This design was run with a modified .lib file in place of the original IHP SG13G2 PDK's. Gate delays, capacitances and power were changed (see the excerpt below), so these are not the results of the original IHP SG13G2. The PDK's .lef, .gds and wire RC files are unchanged.

==> src/rtl/beat_packer.sv <==
// rtl/beat_packer.sv - packs up to PACK_COUNT narrow beats into one wide registered word
// Optional build macro: PACKER_PARITY_EN adds the per-lane parity output dn_par.
module beat_packer #(
   parameter int DATA_WIDTH = 7,
   parameter int PACK_COUNT = 4
) (
   input  logic                             clk,
   input  logic                             rst,
   input  logic [DATA_WIDTH-1:0]            up_bus,
   input  logic                             up_val,
   input  logic                             up_last,
   output logic                             up_rdy,
   output logic [DATA_WIDTH*PACK_COUNT-1:0] dn_bus,
   output logic [PACK_COUNT-1:0]            dn_keep,
   output logic                             dn_val,
`ifdef PACKER_PARITY_EN
   output logic [PACK_COUNT-1:0]            dn_par,
`endif
   input  logic                             dn_rdy
);

   localparam int CNT_W = (PACK_COUNT > 1) ? $clog2(PACK_COUNT) : 1;
   localparam logic [CNT_W-1:0] LAST_LANE = CNT_W'(PACK_COUNT - 1);

   typedef enum logic {FILL = 1'b0, FULL = 1'b1} state_t;

   state_t                            state_q, state_d;
   logic [CNT_W-1:0]                  cnt_q, cnt_d;
   logic [DATA_WIDTH*PACK_COUNT-1:0]  bus_q, bus_d;
   logic [PACK_COUNT-1:0]             keep_q, keep_d;
   logic [PACK_COUNT-1:0]             par_q, par_d;
   logic                              accept;
   logic                              beat_par;

   // Ready is combinational on dn_rdy so a delivering word can be refilled in the same cycle.
   always_comb begin
      up_rdy   = rst && ((state_q == FILL) || dn_rdy);
      accept   = up_val && up_rdy;
      beat_par = ^up_bus;
   end

   // Next-state logic: lane writes while filling, deliver/refill while full.
   always_comb begin
      state_d = state_q;
      cnt_d   = cnt_q;
      bus_d   = bus_q;
      keep_d  = keep_q;
      par_d   = par_q;
      case (state_q)
         FILL: begin
            if (accept) begin
               for (int i = 0; i < PACK_COUNT; i++) begin
                  if (cnt_q == CNT_W'(i)) begin
                     bus_d[i*DATA_WIDTH +: DATA_WIDTH] = up_bus;
                     keep_d[i] = 1'b1;
                     par_d[i]  = beat_par;
                  end
               end
               if ((cnt_q == LAST_LANE) || up_last) begin
                  state_d = FULL;
                  cnt_d   = '0;
               end else begin
                  cnt_d = cnt_q + CNT_W'(1);
               end
            end
         end
         FULL: begin
            if (dn_rdy) begin
               if (accept) begin
                  // Old word leaves; the new beat opens the next packet in lane 0.
                  bus_d                = '0;
                  bus_d[DATA_WIDTH-1:0] = up_bus;
                  keep_d               = PACK_COUNT'(1);
                  par_d                = '0;
                  par_d[0]             = beat_par;
                  if (up_last) begin
                     state_d = FULL;
                     cnt_d   = '0;
                  end else begin
                     state_d = FILL;
                     cnt_d   = CNT_W'(1);
                  end
               end else begin
                  bus_d   = '0;
                  keep_d  = '0;
                  par_d   = '0;
                  state_d = FILL;
                  cnt_d   = '0;
               end
            end
         end
         default: begin
            state_d = FILL;
            cnt_d   = '0;
         end
      endcase
   end

   // State and output word registers; reset discards any partial packet.
   always_ff @(posedge clk or negedge rst) begin
      if (!rst) begin
         state_q <= FILL;
         cnt_q   <= '0;
         bus_q   <= '0;
         keep_q  <= '0;
         par_q   <= '0;
      end else begin
         state_q <= state_d;
         cnt_q   <= cnt_d;
         bus_q   <= bus_d;
         keep_q  <= keep_d;
         par_q   <= par_d;
      end
   end

   // Output word is valid exactly while the packer holds a closed packet.
   always_comb begin
      dn_val  = (state_q == FULL);
      dn_bus  = bus_q;
      dn_keep = keep_q;
   end

`ifdef PACKER_PARITY_EN
   // Per-lane parity travels with the lane data.
   always_comb begin
      dn_par = par_q;
   end
`else
   logic unused_par;
   // Parity bits are not exported in this build.
   always_comb begin
      unused_par = ^par_q;
   end
`endif

endmodule

==> config.mk <==
export PLATFORM = ihp-sg13g2
export DESIGN_NAME = beat_packer
export DESIGN_NICKNAME = d
export VERILOG_FILES = /design/src/rtl/beat_packer.sv
export SDC_FILE = /design/constraint.sdc
export NUM_CORES = 1
export LEC_CHECK = 0
export BUFFER_PORTS_ARGS = -buffer_cell sg13g2_buf_2
export CAP_MARGIN = 20
export CORE_UTILIZATION = 50
export DETAILED_ROUTE_END_ITERATION = 8
export LIB_FILES = /design/modified/sg13g2_stdcell_typ_1p20V_25C.lib
export PLACE_DENSITY_LB_ADDON = 0.15
export SYNTH_ARGS = -nofsm -noshare
export SYNTH_HDL_FRONTEND = slang
export SYNTH_SLANG_ARGS = --single-unit
==> constraint.sdc <==
create_clock -name clk -period 1.3 [get_ports clk]
set_clock_uncertainty 0.05 [all_clocks]
set_input_delay 0.26 -clock clk [delete_from_list [all_inputs] [get_ports clk]]
set_output_delay 0.26 -clock clk [all_outputs]
set_load 0.02 [all_outputs]
==> ihp-sg13g2_excerpts/config.mk <==
# From ihp-sg13g2/config.mk (excerpt)
# A value set with ?= is a default, which the design's own settings replace.
export DONT_USE_CELLS += \
sg13g2_lgcp_1 \
sg13g2_sighold \
sg13g2_slgcp_1 \
sg13g2_dfrbp_2
export IO_PLACER_V ?= Metal2
export IO_PLACER_H ?= Metal3
export CORE_MARGIN ?= 17.5
export PLACE_DENSITY ?= 0.65
export MIN_ROUTING_LAYER    ?= Metal2
export MAX_ROUTING_LAYER    ?= Metal5
==> ihp-sg13g2_excerpts/tech.lef <==
# From ihp-sg13g2/lef/sg13g2_tech.lef (excerpt)
LAYER Metal1
  TYPE ROUTING ;
  DIRECTION HORIZONTAL ;
  PITCH 0.42 ;
  WIDTH 0.16 ;
END Metal1
LAYER Metal2
  TYPE ROUTING ;
  DIRECTION VERTICAL ;
  PITCH 0.48 ;
  WIDTH 0.20 ;
END Metal2
LAYER Metal3
  TYPE ROUTING ;
  DIRECTION HORIZONTAL ;
  PITCH 0.42 ;
  WIDTH 0.20 ;
END Metal3
LAYER Metal4
  TYPE ROUTING ;
  DIRECTION VERTICAL ;
  PITCH 0.48 ;
  WIDTH 0.20 ;
END Metal4
LAYER Metal5
  TYPE ROUTING ;
  DIRECTION HORIZONTAL ;
  PITCH 0.42 ;
  WIDTH 0.20 ;
END Metal5
# From ihp-sg13g2/lef/sg13g2_stdcell.lef (excerpt)
SITE CoreSite
  CLASS CORE ;
  SIZE 0.48 BY 3.78 ;
END CoreSite
==> ihp-sg13g2_excerpts/setRC.tcl <==
# From ihp-sg13g2/setRC.tcl (excerpt)
# kohm/um and pF/um, for estimates until the routed wires are extracted.
set_layer_rc -layer Metal2 -resistance 2.53519E-03 -capacitance 1.69121E-04
set_layer_rc -layer Metal3 -resistance 1.54329E-03 -capacitance 1.82832E-04
set_layer_rc -layer Metal4 -resistance 6.31424E-04 -capacitance 1.66454E-04
set_layer_rc -layer Metal5 -resistance 6.84051E-04 -capacitance 8.57431E-05
set_wire_rc -signal -resistance 2.07259E-03 -capacitance 1.73072E-04
set_wire_rc -clock -resistance 2.48603E-03 -capacitance 1.44812E-04
==> ihp-sg13g2_excerpts/modified/cells.lib <==
/* modified .lib (not the original values) */
/* Excerpt of the modified library that the flow read. Cells: for some kinds of gate, the type with
   the most instances after synthesis of run 1. It also covers part of the worst setup path after
   layout of run 1. Some of that path's arcs have their delay table, with only the index points near
   the path's slews and loads. The other tables are samples, cut to their first index points.
   Everything else is left out. */
/* /design/modified/sg13g2_stdcell_typ_1p20V_25C.lib (modified) */
library (sg13g2_stdcell_typ_1p20V_25C) {
  delay_model : table_lookup;
  capacitive_load_unit (1,pf);
  leakage_power_unit : "1pW";
  time_unit : "1ns";
  voltage_unit : "1V";
  input_threshold_pct_fall : 50;
  input_threshold_pct_rise : 50;
  nom_voltage : 1.2;
  output_threshold_pct_fall : 50;
  output_threshold_pct_rise : 50;
  slew_lower_threshold_pct_fall : 20;
  slew_lower_threshold_pct_rise : 20;
  slew_upper_threshold_pct_fall : 80;
  slew_upper_threshold_pct_rise : 80;
  power_lut_template (POWER_7x7ds1) {
    variable_1 : input_transition_time;
    variable_2 : total_output_net_capacitance;
  }
  lu_table_template (TIMING_DELAY_7x7ds1) {
    variable_1 : input_net_transition;
    variable_2 : total_output_net_capacitance;
  }
  power_lut_template (passive_POWER_7x1ds1) {
    variable_1 : input_transition_time;
  }
  cell (sg13g2_a21oi_1) {
    area : 9.072;
    cell_leakage_power : 170.571;
    pin (Y) {
      direction : "output";
      function : "!((A1*A2)+B1)";
      timing () {
        related_pin : "A1";
        timing_sense : negative_unate;
        timing_type : combinational;
        cell_rise (TIMING_DELAY_7x7ds1) {
          index_1 ("0.0186, 0.0966");
          index_2 ("0.001, 0.0234, 0.039");
          values ( \
            "0.0469102, 0.178703, 0.268736", \
            "0.0726478, 0.211162, 0.301619" \
          );
        }
      }
    }
    pin (A1) {
      direction : "input";
      capacitance : 0.00310434;
      rise_capacitance : 0.0030755;
      fall_capacitance : 0.00313318;
    }
    pin (A2) {
      direction : "input";
      capacitance : 0.00314097;
      rise_capacitance : 0.00318869;
      fall_capacitance : 0.00309325;
    }
    pin (B1) {
      direction : "input";
      capacitance : 0.00296464;
      rise_capacitance : 0.00303726;
      fall_capacitance : 0.00289202;
    }
  }
  cell (sg13g2_and2_1) {
    area : 9.072;
    cell_leakage_power : 206.415;
    pin (X) {
      direction : "output";
      function : "(A*B)";
      timing () {
        related_pin : "A";
        timing_sense : positive_unate;
        timing_type : combinational;
        cell_rise (TIMING_DELAY_7x7ds1) {
          index_1 ("0.0186, 0.0966, 0.174");
          index_2 ("0.001, 0.0234");
          values ( \
            "0.0709383, 0.144538", \
            "0.105381, 0.180022", \
            "0.127984, 0.203509" \
          );
        }
      }
      internal_power () {
        related_pin : "B";
        rise_power (POWER_7x7ds1) {
          index_1 ("0.0186, 0.0966, 0.174");
          index_2 ("0.001, 0.0234");
          values ( \
            "0.00413207, 0.00434489", \
            "0.0040017, 0.00419221", \
            "0.00397795, 0.00413676" \
          );
        }
      }
    }
    pin (A) {
      direction : "input";
      capacitance : 0.00251713;
      rise_capacitance : 0.00251893;
      fall_capacitance : 0.00251533;
    }
    pin (B) {
      direction : "input";
      capacitance : 0.00251076;
      rise_capacitance : 0.0025636;
      fall_capacitance : 0.00245791;
    }
  }
  cell (sg13g2_buf_2) {
    area : 9.072;
    pin (X) {
      direction : "output";
      function : "A";
      timing () {
        related_pin : "A";
        timing_sense : positive_unate;
        timing_type : combinational;
        cell_fall (TIMING_DELAY_7x7ds1) {
          index_1 ("0.0186, 0.0966");
          index_2 ("0.001, 0.0468");
          values ( \
            "0.0750887, 0.150759", \
            "0.119714, 0.196983" \
          );
        }
      }
    }
    pin (A) {
      direction : "input";
      capacitance : 0.00254068;
      rise_capacitance : 0.00258311;
      fall_capacitance : 0.00249825;
    }
  }
  cell (sg13g2_buf_4) {
    area : 14.5152;
    cell_leakage_power : 360.969;
    pin (X) {
      direction : "output";
      function : "A";
    }
    pin (A) {
      direction : "input";
      capacitance : 0.00359109;
      rise_capacitance : 0.00374342;
      fall_capacitance : 0.00343876;
    }
  }
  cell (sg13g2_dfrbpq_1) {
    area : 48.9888;
    cell_leakage_power : 791.3;
    pin (Q) {
      direction : "output";
      function : "IQ";
      timing () {
        related_pin : "CLK";
        timing_sense : non_unate;
        timing_type : rising_edge;
        cell_rise (TIMING_DELAY_7x7ds1) {
          index_1 ("0.0186, 0.0966, 0.174");
          index_2 ("0.001, 0.0234, 0.039");
          values ( \
            "0.131302, 0.186107, 0.222492", \
            "0.162862, 0.21815, 0.254633", \
            "0.184424, 0.23961, 0.276084" \
          );
        }
      }
    }
    pin (CLK) {
      direction : "input";
      capacitance : 0.00354519;
      rise_capacitance : 0.00380077;
      fall_capacitance : 0.00324701;
      internal_power () {
        rise_power (passive_POWER_7x1ds1) {
          index_1 ("0.0186, 0.0966");
          values ( \
            "0.00751182, 0.00724914" \
          );
        }
      }
    }
    pin (D) {
      direction : "input";
      capacitance : 0.00181711;
      rise_capacitance : 0.0018042;
      fall_capacitance : 0.00183004;
    }
    pin (RESET_B) {
      direction : "input";
      capacitance : 0.00651092;
      rise_capacitance : 0.00652364;
      fall_capacitance : 0.00650033;
    }
    ff (IQ,IQN) {
      clear : "RESET_B'";
      clocked_on : "CLK";
      next_state : "D";
    }
  }
  cell (sg13g2_inv_1) {
    area : 5.4432;
    cell_leakage_power : 54.8128;
    pin (Y) {
      direction : "output";
      function : "!(A)";
      timing () {
        related_pin : "A";
        timing_sense : negative_unate;
        timing_type : combinational;
        cell_rise (TIMING_DELAY_7x7ds1) {
          index_1 ("0.0186, 0.0966");
          index_2 ("0.001, 0.0234");
          values ( \
            "0.0172743, 0.0713134", \
            "0.0334601, 0.106998" \
          );
        }
      }
    }
    pin (A) {
      direction : "input";
      capacitance : 0.00387106;
      rise_capacitance : 0.00394092;
      fall_capacitance : 0.00380121;
    }
  }
  cell (sg13g2_mux2_1) {
    area : 18.144;
    cell_leakage_power : 189.681;
    pin (X) {
      direction : "output";
      function : "(!S*A0)+(S*A1)";
      timing () {
        related_pin : "A0";
        timing_sense : positive_unate;
        timing_type : combinational;
        cell_rise (TIMING_DELAY_7x7ds1) {
          index_1 ("0.0186, 0.0966");
          index_2 ("0.001, 0.0234");
          values ( \
            "0.080873, 0.153164", \
            "0.117227, 0.189858" \
          );
        }
      }
      internal_power () {
        related_pin : "S";
        rise_power (POWER_7x7ds1) {
          index_1 ("0.0186, 0.0966, 0.174");
          index_2 ("0.001, 0.0234");
          values ( \
            "0.00816909, 0.00851163", \
            "0.00808689, 0.00841206", \
            "0.00805881, 0.00832026" \
          );
        }
      }
    }
    pin (A0) {
      direction : "input";
      capacitance : 0.00283616;
      rise_capacitance : 0.00287947;
      fall_capacitance : 0.00279284;
    }
    pin (A1) {
      direction : "input";
      capacitance : 0.0029423;
      rise_capacitance : 0.00298544;
      fall_capacitance : 0.00289917;
    }
    pin (S) {
      direction : "input";
      capacitance : 0.00515132;
      rise_capacitance : 0.00519852;
      fall_capacitance : 0.00510411;
    }
  }
  cell (sg13g2_nand2_1) {
    area : 7.2576;
    cell_leakage_power : 121.868;
    pin (Y) {
      direction : "output";
      function : "!(A*B)";
      timing () {
        related_pin : "A";
        timing_sense : negative_unate;
        timing_type : combinational;
        cell_rise (TIMING_DELAY_7x7ds1) {
          index_1 ("0.0186, 0.0966");
          index_2 ("0.001, 0.0234, 0.039");
          values ( \
            "0.0168113, 0.0642766, 0.096271", \
            "0.0323421, 0.0958396, 0.128975" \
          );
        }
      }
    }
    pin (A) {
      direction : "input";
      capacitance : 0.00357855;
      rise_capacitance : 0.00363027;
      fall_capacitance : 0.00352683;
    }
    pin (B) {
      direction : "input";
      capacitance : 0.00369287;
      rise_capacitance : 0.00383908;
      fall_capacitance : 0.00354665;
    }
  }
  cell (sg13g2_nor2b_1) {
    area : 9.072;
    cell_leakage_power : 209.715;
    pin (Y) {
      direction : "output";
      function : "!(A+!B_N)";
      timing () {
        related_pin : "A";
        timing_sense : negative_unate;
        timing_type : combinational;
        cell_fall (TIMING_DELAY_7x7ds1) {
          index_1 ("0.0966, 0.174, 0.3294");
          index_2 ("0.001, 0.0234");
          values ( \
            "0.0336018, 0.0934346", \
            "0.0424954, 0.120237", \
            "0.0536323, 0.160328" \
          );
        }
      }
      timing () {
        related_pin : "B_N";
        timing_sense : positive_unate;
        timing_type : combinational;
        cell_rise (TIMING_DELAY_7x7ds1) {
          index_1 ("0.0966, 0.174");
          index_2 ("0.001, 0.0234");
          values ( \
            "0.0822346, 0.184848", \
            "0.0990514, 0.201806" \
          );
        }
      }
    }
    pin (A) {
      direction : "input";
      capacitance : 0.00289425;
      rise_capacitance : 0.00296741;
      fall_capacitance : 0.00282108;
    }
    pin (B_N) {
      direction : "input";
      capacitance : 0.00224327;
      rise_capacitance : 0.00227317;
      fall_capacitance : 0.00221338;
    }
  }
  cell (sg13g2_o21ai_1) {
    area : 9.072;
    cell_leakage_power : 176.03;
    pin (Y) {
      direction : "output";
      function : "!((A1+A2)*B1)";
      timing () {
        related_pin : "A1";
        timing_sense : negative_unate;
        timing_type : combinational;
        cell_rise (TIMING_DELAY_7x7ds1) {
          index_1 ("0.0186, 0.0966, 0.174");
          index_2 ("0.001, 0.0234, 0.039");
          values ( \
            "0.0795414, 0.266116, 0.393871", \
            "0.113464, 0.304678, 0.43277", \
            "0.135522, 0.33768, 0.466241" \
          );
        }
      }
    }
    pin (A1) {
      direction : "input";
      capacitance : 0.00387728;
      rise_capacitance : 0.00398381;
      fall_capacitance : 0.00377076;
    }
    pin (A2) {
      direction : "input";
      capacitance : 0.00384169;
      rise_capacitance : 0.00405667;
      fall_capacitance : 0.00362671;
    }
    pin (B1) {
      direction : "input";
      capacitance : 0.00369107;
      rise_capacitance : 0.00379456;
      fall_capacitance : 0.00358759;
    }
  }
  cell (sg13g2_or2_1) {
    area : 9.072;
    cell_leakage_power : 134.427;
    pin (X) {
      direction : "output";
      function : "(A+B)";
      timing () {
        related_pin : "A";
        timing_sense : positive_unate;
        timing_type : combinational;
        cell_rise (TIMING_DELAY_7x7ds1) {
          index_1 ("0.0186, 0.0966, 0.174");
          index_2 ("0.001, 0.0234, 0.039");
          values ( \
            "0.057494, 0.124788, 0.169089", \
            "0.095401, 0.163229, 0.207584", \
            "0.119847, 0.188561, 0.232875" \
          );
        }
      }
    }
    pin (A) {
      direction : "input";
      capacitance : 0.00301187;
      rise_capacitance : 0.00300035;
      fall_capacitance : 0.00302339;
    }
    pin (B) {
      direction : "input";
      capacitance : 0.00280249;
      rise_capacitance : 0.00286573;
      fall_capacitance : 0.00273923;
    }
  }
}
The following results are with the modified .lib, not the original.
# Use of the excerpt's cells after synthesis of run 1
# synth_cell_usage
cell_type	n	area_um2
dfrbpq_1	35	1714.6
and2_1	23	208.7
mux2_1	21	381.0
o21ai_1	17	154.2
nand2_1	10	72.6
inv_1	6	32.7
buf_4	5	72.6
a21oi_1	5	45.4
nor2b_1	5	45.4
buf_2	1	9.1
or2_1	1	9.1
types not in the excerpt (12)	29	388.2
total	158	3133.4

# Slew, load and delay along the final worst setup path of run 1
# Loads are pin plus wire capacitance. Wire resistance can move a delay away from a plain table lookup.
# layout_path_start
kind	register -> output
launch_clock_arrival_ns	0.2832
# layout_path_arcs
cell_type	arc	edges	wire_delay_in_ns	in_slew_ns	fanout	load_cap_pF	arc_delay_ns	t_out_ns
dfrbpq_1	CLK to Q	rise to rise	0.0000	0.0580	8	0.0364	0.2323	0.5156
nor2b_1	B_N to Y	rise to rise	0.0005	0.1284	3	0.0141	0.1493	0.6654
nor2b_1	A to Y	rise to fall	0.0002	0.1051	1	0.0038	0.0424	0.7079
buf_2	A to X	fall to fall	0.0000	0.0274	1	0.0219	0.1145	0.8225
# layout_capture
arrival_time_ns	0.8227
t_required_ns	0.9900
setup_slack_ns	0.1673

The following results are with the modified .lib, not the original.
==> results.toml, run 1 <==
[outcome]
run_status = "finished clean"

[clocking]
clkSlewWorstSetupHoldPaths_ns = 0.06
cts.sink_count = 35
cts-buffers-inserted = 9
cts_h_tree_lvls = 3
cts.path.max_buffers = 2
cts_post_setup_buffers_inserted = 0
worst_skew_late_latency_ns = 0.29
post_cts.resized_instances = 0
cts_tree = "done"
clk_root_buffer_cell = "buf_4"
postCtsHoldBufs = 0

[sta]
worst-slew-pin-transition_ns = 0.294
fanout_violations = 0
hold_viol_final = 0
setup_violations = 0
final_period_minus_worst_setup_slack_ns = 1.13
timing.fmax_ghz = 0.883
worst_slew_slack_as_a_fraction_of_its_limit_pct = 88.3
drv_slew = 0
final_min_period_over_clock_period_pct = 87.1
fin_tns_setup_ns = 0
rsz_0062_raised_after_global_routing = "no"

[global_route]
grt_first_pass_wirelength_microns = 9140
grt_pass1_vias = 1432
antenna_found_initial = 0
grt_start_max_net_pins = 9
groute.usage.overall_pct = 6.61
grt.overflow.total = 0

[setup_path]
cp_cell_sequence = "nor2b_1 > nor2b_1 > buf_2"
timing.setup.critical_path_class = "flip-flop to output pin"
timing.critical_path.fanout_max = 8
critPathLaunchType = "flip-flop"
critical_path.most_common_cell = "nor2b_1"
cpPeakStageDelay_ns = 0.23
cp-end-kind = "output pin"
crit_arrival_ns = 0.82
cp_max_stage_cell = "dfrbpq_1"
worst-endpoint-required_ns = 0.99
timing.critical_path.from = "dn_val"
worst_r2r_startpoint = "cnt_q[0]"

[floorplan]
floorplan.die_area_sq_mm = 0.0130
die_h_microns = 114
coreArea_sq_mm = 0.00595
tap-cell-count = 0
die-width_microns = 114
initial_core_util_pct = 52.7
fp-row-count = 20
num_io_pins = 46

[drt]
metal3_length_microns = 2800
via_count = 1315
routed_wire_length_per_instance_microns = 26.1
metal4WireLength_microns = 68
drt-vias-per-instance = 5.92
drt_first_pass_iters = 4
finalWirelength_microns = 5790
drtIter0Drc = 61
wl_metal2_microns = 2920
routed_antenna_nets = 0
drc_errors = 0

[placed_design]
dp.final_hpwl_microns = 4390
place_congestion = 0.504
io_buffers = 45

[logic_synthesis]
main_combinational_cell_family_by_area_after_synthesis = "simple AND/OR/NAND/NOR gates"
yosysSeqAreaShare_pct = 54.7
synth.cell_area_sq_mm = 0.00313
cell_count_after_synthesis = 158
synth.area.mux_share_pct = 12.2
synth-seq-cells = 35
synth-compound-area-share_pct = 7.81
synthDistinctLibCells = 23
synthesis.area_per_instance_sq_um = 19.8
synth_simple_gate_area_share_pct = 18.2
synth-xor-area-share_pct = 0
yosys_warning_total = 1
synth_nets = 170

[power_and_ir_drop]
vdd_drop_max_v = 0.00482
power_density_mw_per_mm2 = 778
leak_pwr_uw = 0.178

[hold_path]
hold_path.startpoint = "dn_rdy"
worstHoldPathType = "input port to flip-flop"

[final_layout]
final_util_pct = 62.3
num-nets-final = 231
number_of_fill_cells_in_the_layout = 303
layout-area-overhead-vs-synth_pct = 18.3
drive_gt1_share_pct = 31.1
diodes_inserted = 0

[run]
drv_cap = 0
[per-layer routing]
layer / track usage (%) / share of wire [%] / vias up
Metal5: 0 / 0 / -
Metal4: 0 / 1.2 / 0
Metal3: 10.7 / 48 / 13
Metal2: 16.5 / 50 / 615
Metal1: - / - / 687
[synth_stat cells]
| library cell | number | area [sq um] |
|---|---|---|
| buf_1 | 2 | 14.5 |
| buf_8 | 4 | 94.3 |
| nand2b_2 | 2 | 29.0 |
| and2_1 | 23 | 209 |
| mux2_1 | 21 | 381 |
| nor4_2 | 1 | 21.8 |
| a21o_1 | 1 | 12.7 |
| or2_1 | 1 | 9.07 |
| nand2_2 | 1 | 10.9 |
| nor3_2 | 1 | 16.3 |
| nand2_1 | 10 | 72.6 |
| nor2b_1 | 5 | 45.4 |
| nand3b_1 | 2 | 25.4 |
| buf_4 | 5 | 72.6 |
| a21oi_1 | 5 | 45.4 |
| a22oi_1 | 3 | 32.5 |
| nand3_1 | 3 | 27.2 |
| o21ai_1 | 17 | 154 |
| and3_1 | 7 | 88.9 |
| nor2_1 | 2 | 14.5 |
| dfrbpq_1 | 35 | 1710 |
| buf_2 | 1 | 9.07 |
| inv_1 | 6 | 32.7 |
[through the flow]
stage                     hold slack [ns]  cell area [sq um]  instances  setup WS, ns  total power (uW)
after floorplan                     0.231               3130        158         0.368              1970
after global placement              0.200               3500        208         0.152              2270
after detailed placement            0.202               3500        208        0.0934              2280
after CTS                           0.133               3710        222         0.159              2920
after global routing                0.124               3710        222        0.0745              3060
final                               0.144               3710        222         0.167              2880
[cell families (layout without fill, tap and decap cells)]
| logic type | after synthesis | after routing |
|---|---|---|
| simple gates | 58 | 58 |
| flops | 35 | 35 |
| compound gates | 26 | 26 |
| mux | 21 | 21 |
| buf+inv | 18 | 82 |
[power by group]
| part | switching, uW | total (uW) | internal [uW] |
|---|---|---|---|
| sequential | 133 | 1430 | 1300 |
| combinational | 480 | 820 | 340 |
| clock | 295 | 631 | 336 |
| total | 908 | 2880 | 1980 |
[final timing paths]
kind,depth (start not counted),slack [ns],endpoint
max in group asynchronous,3,0.39,dn_keep[3]
max,3,0.17,up_rdy
max reg2reg,4,0.31,dn_bus[8]
min,3,0.14,cnt_q[0]
min reg2reg,2,0.21,dn_keep[1]
min in group asynchronous,2,0.33,dn_bus[25]
[layout by cell type, fill, tap and decap left out, drive strengths merged]
master | Yosys | layout
a21o | 1 | 1
nor4 | 1 | 1
a21oi | 5 | 5
mux2 | 21 | 21
nand2b | 2 | 2
o21ai | 17 | 17
dfrbpq | 35 | 35
nand2 | 11 | 11
and3 | 7 | 7
inv | 6 | 6
a22oi | 3 | 3
nand3 | 3 | 3
nor3 | 1 | 1
or2 | 1 | 1
nand3b | 2 | 2
and2 | 23 | 23
buf | 12 | 76
nor2b | 5 | 5
nor2 | 2 | 2
[critical path, delay by kind of cell, from the launching register on]
kind,cells,cell delay (ns)
buffers and inverters,1,0.11
DFF,1,0.23
and+or+nand+nor,2,0.19
[layout make-up]
type / instances / area [sq um] / share of cell area (%)
Clock buffer: 14 / 203 / 5.48
Timing Repair Buffer: 62 / 561 / 15.1
Sequential cell: 35 / 1710 / 46.3
Multi-Input combinational cell: 105 / 1200 / 32.3
Inverter: 6 / 32.7 / 0.881
[sequential cells by signal, indices dropped and copies added (netlist names)]
signal,cells
dn_bus,28
dn_keep,4
cnt_q,2
dn_val,1
No activity file was read; power rests on OpenSTA's default activity.
==> run 2, diff against run 1 <==
Settings changed: CORE_UTILIZATION 50 to 30.
The following results are with the modified .lib, not the original.
==> run 2 against run 1 <==
  * Sequential cell count did not move
  * Count of clock-buffer cells in the layout did not move
  * Non-clock buffer count rose by 1
  * Via count fell by 0.53%
  * Largest power group unchanged
  * Sequential share of layout area fell by 0.15 points
  * Global-route usage fell by 1.6 points
  * Maximum frequency fell by 6.7%
==> results.toml, run 2 (synthesis gave the netlist of run 1 again) <==
[setup_path]
timing.critical_path.fanout_max = 6
worst-endpoint-required_ns = 0.99
crit_arrival_ns = 0.90
critPathLaunchType = "flip-flop"
timing.setup.critical_path_class = "flip-flop to output pin"
cp-end-kind = "output pin"

[sta]
worst-slew-pin-transition_ns = 0.334
final_period_minus_worst_setup_slack_ns = 1.21
setup_violations = 0
final_min_period_over_clock_period_pct = 93.4
hold_viol_final = 0
final.hold.worst_slack_ns = 0.140
drv_slew = 0
worst_slew_slack_as_a_fraction_of_its_limit_pct = 86.7
fin_tns_setup_ns = 0
rsz_0062_raised_after_global_routing = "no"
fanout_violations = 0
setup_slack_ns = 0.0855
timing.fmax_ghz = 0.823

[final_layout]
layout-area-overhead-vs-synth_pct = 18.8
drive_gt1_share_pct = 31.8
largest_register_ffs = 28
layout_common_cells = "buf_2, dfrbpq_1, and2_1"
num-nets-final = 232
diodes_inserted = 0
most_common_library_cell_in_the_layout_ignoring_fill_and_taps = "buf_2"
area_of_combinational_cells_with_multiple_inputs_sq_mm = 0.00120
sequential_cell_area_sq_mm = 0.00172
number_of_fill_cells_in_the_layout = 642

[clocking]
cts.sink_count = 35
cts_tree = "done"
clk_root_buffer_cell = "buf_4"
postCtsHoldBufs = 0
clkSlewWorstSetupHoldPaths_ns = 0.06
worst_skew_late_latency_ns = 0.30
cts_h_tree_lvls = 3
cts.path.max_buffers = 2
cts-buffers-inserted = 9

[outcome]
run_status = "finished clean"

[drt]
via_count = 1308
metal4WireLength_microns = 52
drt-vias-per-instance = 5.87
drc_errors = 0
finalWirelength_microns = 6460
wl_metal2_microns = 3170
routed_wire_length_per_instance_microns = 29.0
drt_first_pass_iters = 4
drtIter0Drc = 86
routed_antenna_nets = 0
metal3_length_microns = 3240

[floorplan]
num_io_pins = 46
coreArea_sq_mm = 0.0100
die_h_microns = 137
die-width_microns = 137
initial_core_util_pct = 31.3
floorplan.die_area_sq_mm = 0.0188
fp-row-count = 26
tap-cell-count = 0

[global_route]
grt.overflow.total = 0
groute.usage.overall_pct = 4.99
grt_pass1_vias = 1479
antenna_found_initial = 0
grt_first_pass_wirelength_microns = 10000
grt_start_max_net_pins = 9

[placed_design]
io_buffers = 45
place_congestion = 0.503
dp_worst_setup_slack_ns = 0.170
dp.final_hpwl_microns = 4950

[power_and_ir_drop]
vdd_drop_max_v = 0.00781
power_density_mw_per_mm2 = 780
leak_pwr_uw = 0.427

[run]
drv_cap = 0

[hold_path]
worstHoldPathType = "input port to flip-flop"
-- run 2: cell type report --
class / instances / share of cell area, %
Sequential cell: 35 / 46.1
Timing Repair Buffer: 63 / 15.4
Multi-Input combinational cell: 105 / 32.1
Inverter: 6 / 0.877
Clock buffer: 14 / 5.46
-- run 2: per-stage QoR --
stage	cell area, sq um	instances	util [%]	total power, uW
2_1_floorplan	3130	158	-	1970
3_3_place_gp	3500	209	35.0	2280
3_5_place_dp	3500	209	35.0	2290
4_1_cts	3710	223	37.1	2940
5_1_grt	3720	223	37.2	3090
6_report	3720	223	37.2	2900
-- run 2: path summary, 6_finish.rpt --
path	startpoint	endpoint	slack, ns	cells after the start
worst max register to register	cnt_q[0]	dn_bus[2]	0.34	3
worst min-delay path	dn_rdy	cnt_q[0]	0.14	3
max in group asynchronous	rst	dn_bus[17]	0.48	3
worst min register to register	dn_keep[2]	dn_keep[2]	0.21	2
min in group asynchronous	rst	dn_val	0.29	2
worst max-delay path	dn_val	up_rdy	0.09	4
-- run 2: layer usage --
metal	track usage [%]	vias up	share of wire [%]
Metal5	0	-	0
Metal4	0	0	0.81
Metal3	8.58	16	50
Metal2	11.8	604	49
Metal1	-	688	-
-- run 2: report_power, final --
part	switching (uW)	internal [uW]	total, uW
logic	483	343	826
registers	134	1300	1440
clock network	305	336	641
total	921	1980	2900
-- run 2: critical path, stage by stage (launching register included) --
cell      delay (ns)
dfrbpq_2        0.20
buf_8           0.11
nor2b_1         0.13
nor2b_1         0.05
buf_2           0.12
-- run 2: timing repair --
item | CTS | global route
cloned | 0 | 0
setup endpoints to repair | 1 | 1
resized for setup | 1 | 2
setup buffers | 0 | 0
==> run 3, diff against run 2 <==
Settings changed: CORE_MARGIN from default to 30, CORE_UTILIZATION 30 to 57.
The following results are with the modified .lib, not the original.
==> run 3 against run 2 <==
  * Register-to-register slack lost 0.09 ns
  * Critical path depth shrank 2
  * Total power grew 0.12%
  * Combinational power grew 2.5%
  * Largest power group unchanged
  * Highest routed layer unchanged
==> results.toml, run 3 (synthesis gave the netlist of run 1 again) <==
[outcome]
run_status = "finished clean"

[drt]
wl_metal2_microns = 3340
drtIter0Drc = 61
drt-vias-per-instance = 6.00
drc_errors = 0
via_count = 1331
metal4WireLength_microns = 127
drt_first_pass_iters = 4
finalWirelength_microns = 6450
routed_antenna_nets = 0
metal3_length_microns = 2980
routed_wire_length_per_instance_microns = 29.1

[floorplan]
tap-cell-count = 0
fp-row-count = 19
coreArea_sq_mm = 0.00527
die-width_microns = 134
num_io_pins = 46
die_h_microns = 134
initial_core_util_pct = 59.4
floorplan.die_area_sq_mm = 0.0180

[setup_path]
timing.setup.critical_path_class = "flip-flop to output pin"
worst-endpoint-required_ns = 0.99
cp-end-kind = "output pin"
critPathLaunchType = "flip-flop"
timing.critical_path.fanout_max = 8
crit_arrival_ns = 0.87

[clocking]
postCtsHoldBufs = 0
clk_root_buffer_cell = "buf_4"
clkSlewWorstSetupHoldPaths_ns = 0.05
cts_h_tree_lvls = 3
cts-buffers-inserted = 9
cts.path.max_buffers = 2
cts.sink_count = 35
cts_tree = "done"
worst_skew_late_latency_ns = 0.27
cts_post_setup_buffers_inserted = 0

[run]
drv_cap = 0

[sta]
final_period_minus_worst_setup_slack_ns = 1.18
worst_slew_slack_as_a_fraction_of_its_limit_pct = 89.2
timing.fmax_ghz = 0.851
hold_viol_final = 0
fanout_violations = 0
fin_tns_setup_ns = 0
final_min_period_over_clock_period_pct = 90.4
drv_slew = 0
worst-slew-pin-transition_ns = 0.272
rsz_0062_raised_after_global_routing = "no"
setup_violations = 0

[final_layout]
most_common_library_cell_in_the_layout_ignoring_fill_and_taps = "buf_2"
largest_register_ffs = 28
post-route-cell-area_sq_mm = 0.00372
final_util_pct = 70.5
diodes_inserted = 0
layout-area-overhead-vs-synth_pct = 18.6
number_of_fill_cells_in_the_layout = 247
drive_gt1_share_pct = 31.5
layout_common_cells = "buf_2, dfrbpq_1, and2_1"
num-nets-final = 231

[global_route]
grt_start_max_net_pins = 9
grt_first_pass_wirelength_microns = 9810
grt_pass1_vias = 1406
groute.usage.overall_pct = 5.01
antenna_found_initial = 0
grt.overflow.total = 0

[power_and_ir_drop]
vdd_drop_max_v = 0.00514
leak_pwr_uw = 0.137
power_density_mw_per_mm2 = 782

[placed_design]
post_dp_cell_area_sq_mm = 0.00351
dp.final_hpwl_microns = 5180
io_buffers = 45
place_congestion = 0.519

[hold_path]
worstHoldPathType = "input port to flip-flop"
==> run 3: cell count changes in the layout (fill, tap and decap cells not counted) <==
| cell | change |
|---|---|
| dfrbpq_1 | +1 |
| buf_4 | -2 |
| buf_8 | +1 |
| dfrbpq_2 | -1 |
| buf_2 | +1 |
| buf_1 | -1 |
==> run 3: timing repair <==
| item | 4_1_cts | 5_1_grt |
|---|---|---|
| endpoints found under the setup margin | 0 | 1 |
| resized for setup | 0 | 1 |
| hold endpoints to repair | 0 | 0 |
==> run 3: stage by stage <==
step,setup slack [ns],total power (uW),hold slack (ns),instances
2_1_floorplan,0.368,1970,0.231,158
3_3_place_gp,0.179,2280,0.192,208
3_5_place_dp,0.135,2320,0.205,208
4_1_cts,0.0535,2950,0.162,222
5_1_grt,0.0462,3080,0.145,222
6_report,0.125,2910,0.170,222
==> run 3: layout make-up <==
type / instances / area [sq um] / share of cell area (%)
inverters: 6 / 32.7 / 0.878
repair buffers: 62 / 572 / 15.4
multi-input cells: 105 / 1200 / 32.2
flip-flops and latches: 35 / 1710 / 46.1
clock buffers: 14 / 203 / 5.47
==> run 3: worst paths after layout <==
kind | start | to | slack (ns) | cells after the start
min in group asynchronous | rst | cnt_q[0] | 0.39 | 2
setup reg to reg | cnt_q[0] | dn_bus[13] | 0.25 | 4
max in group asynchronous | rst | dn_bus[21] | 0.41 | 4
hold / removal | up_bus[1] | dn_bus[15] | 0.17 | 2
setup / recovery | dn_val | dn_val | 0.12 | 2
hold reg to reg | dn_bus[6] | dn_bus[6] | 0.22 | 2
==> run 3: report_power, final <==
group | switching, uW | internal, uW
Clock | 282 | 336
Combinational | 505 | 342
Sequential | 139 | 1300
Total | 927 | 1980
==> run 3: metal layers <==
layer | global-route usage, % | vias up | share of wire (%)
Metal4 | 0 | 0 | 2.0
Metal1 | - | 685 | -
Metal2 | 12.0 | 618 | 52
Metal3 | 8.41 | 28 | 46
Metal5 | 0 | - | 0
==> run 3: critical path, cell delays in order (launching register included) <==
cell      delay (ns)
dfrbpq_1        0.25
buf_2           0.19
buf_2           0.15
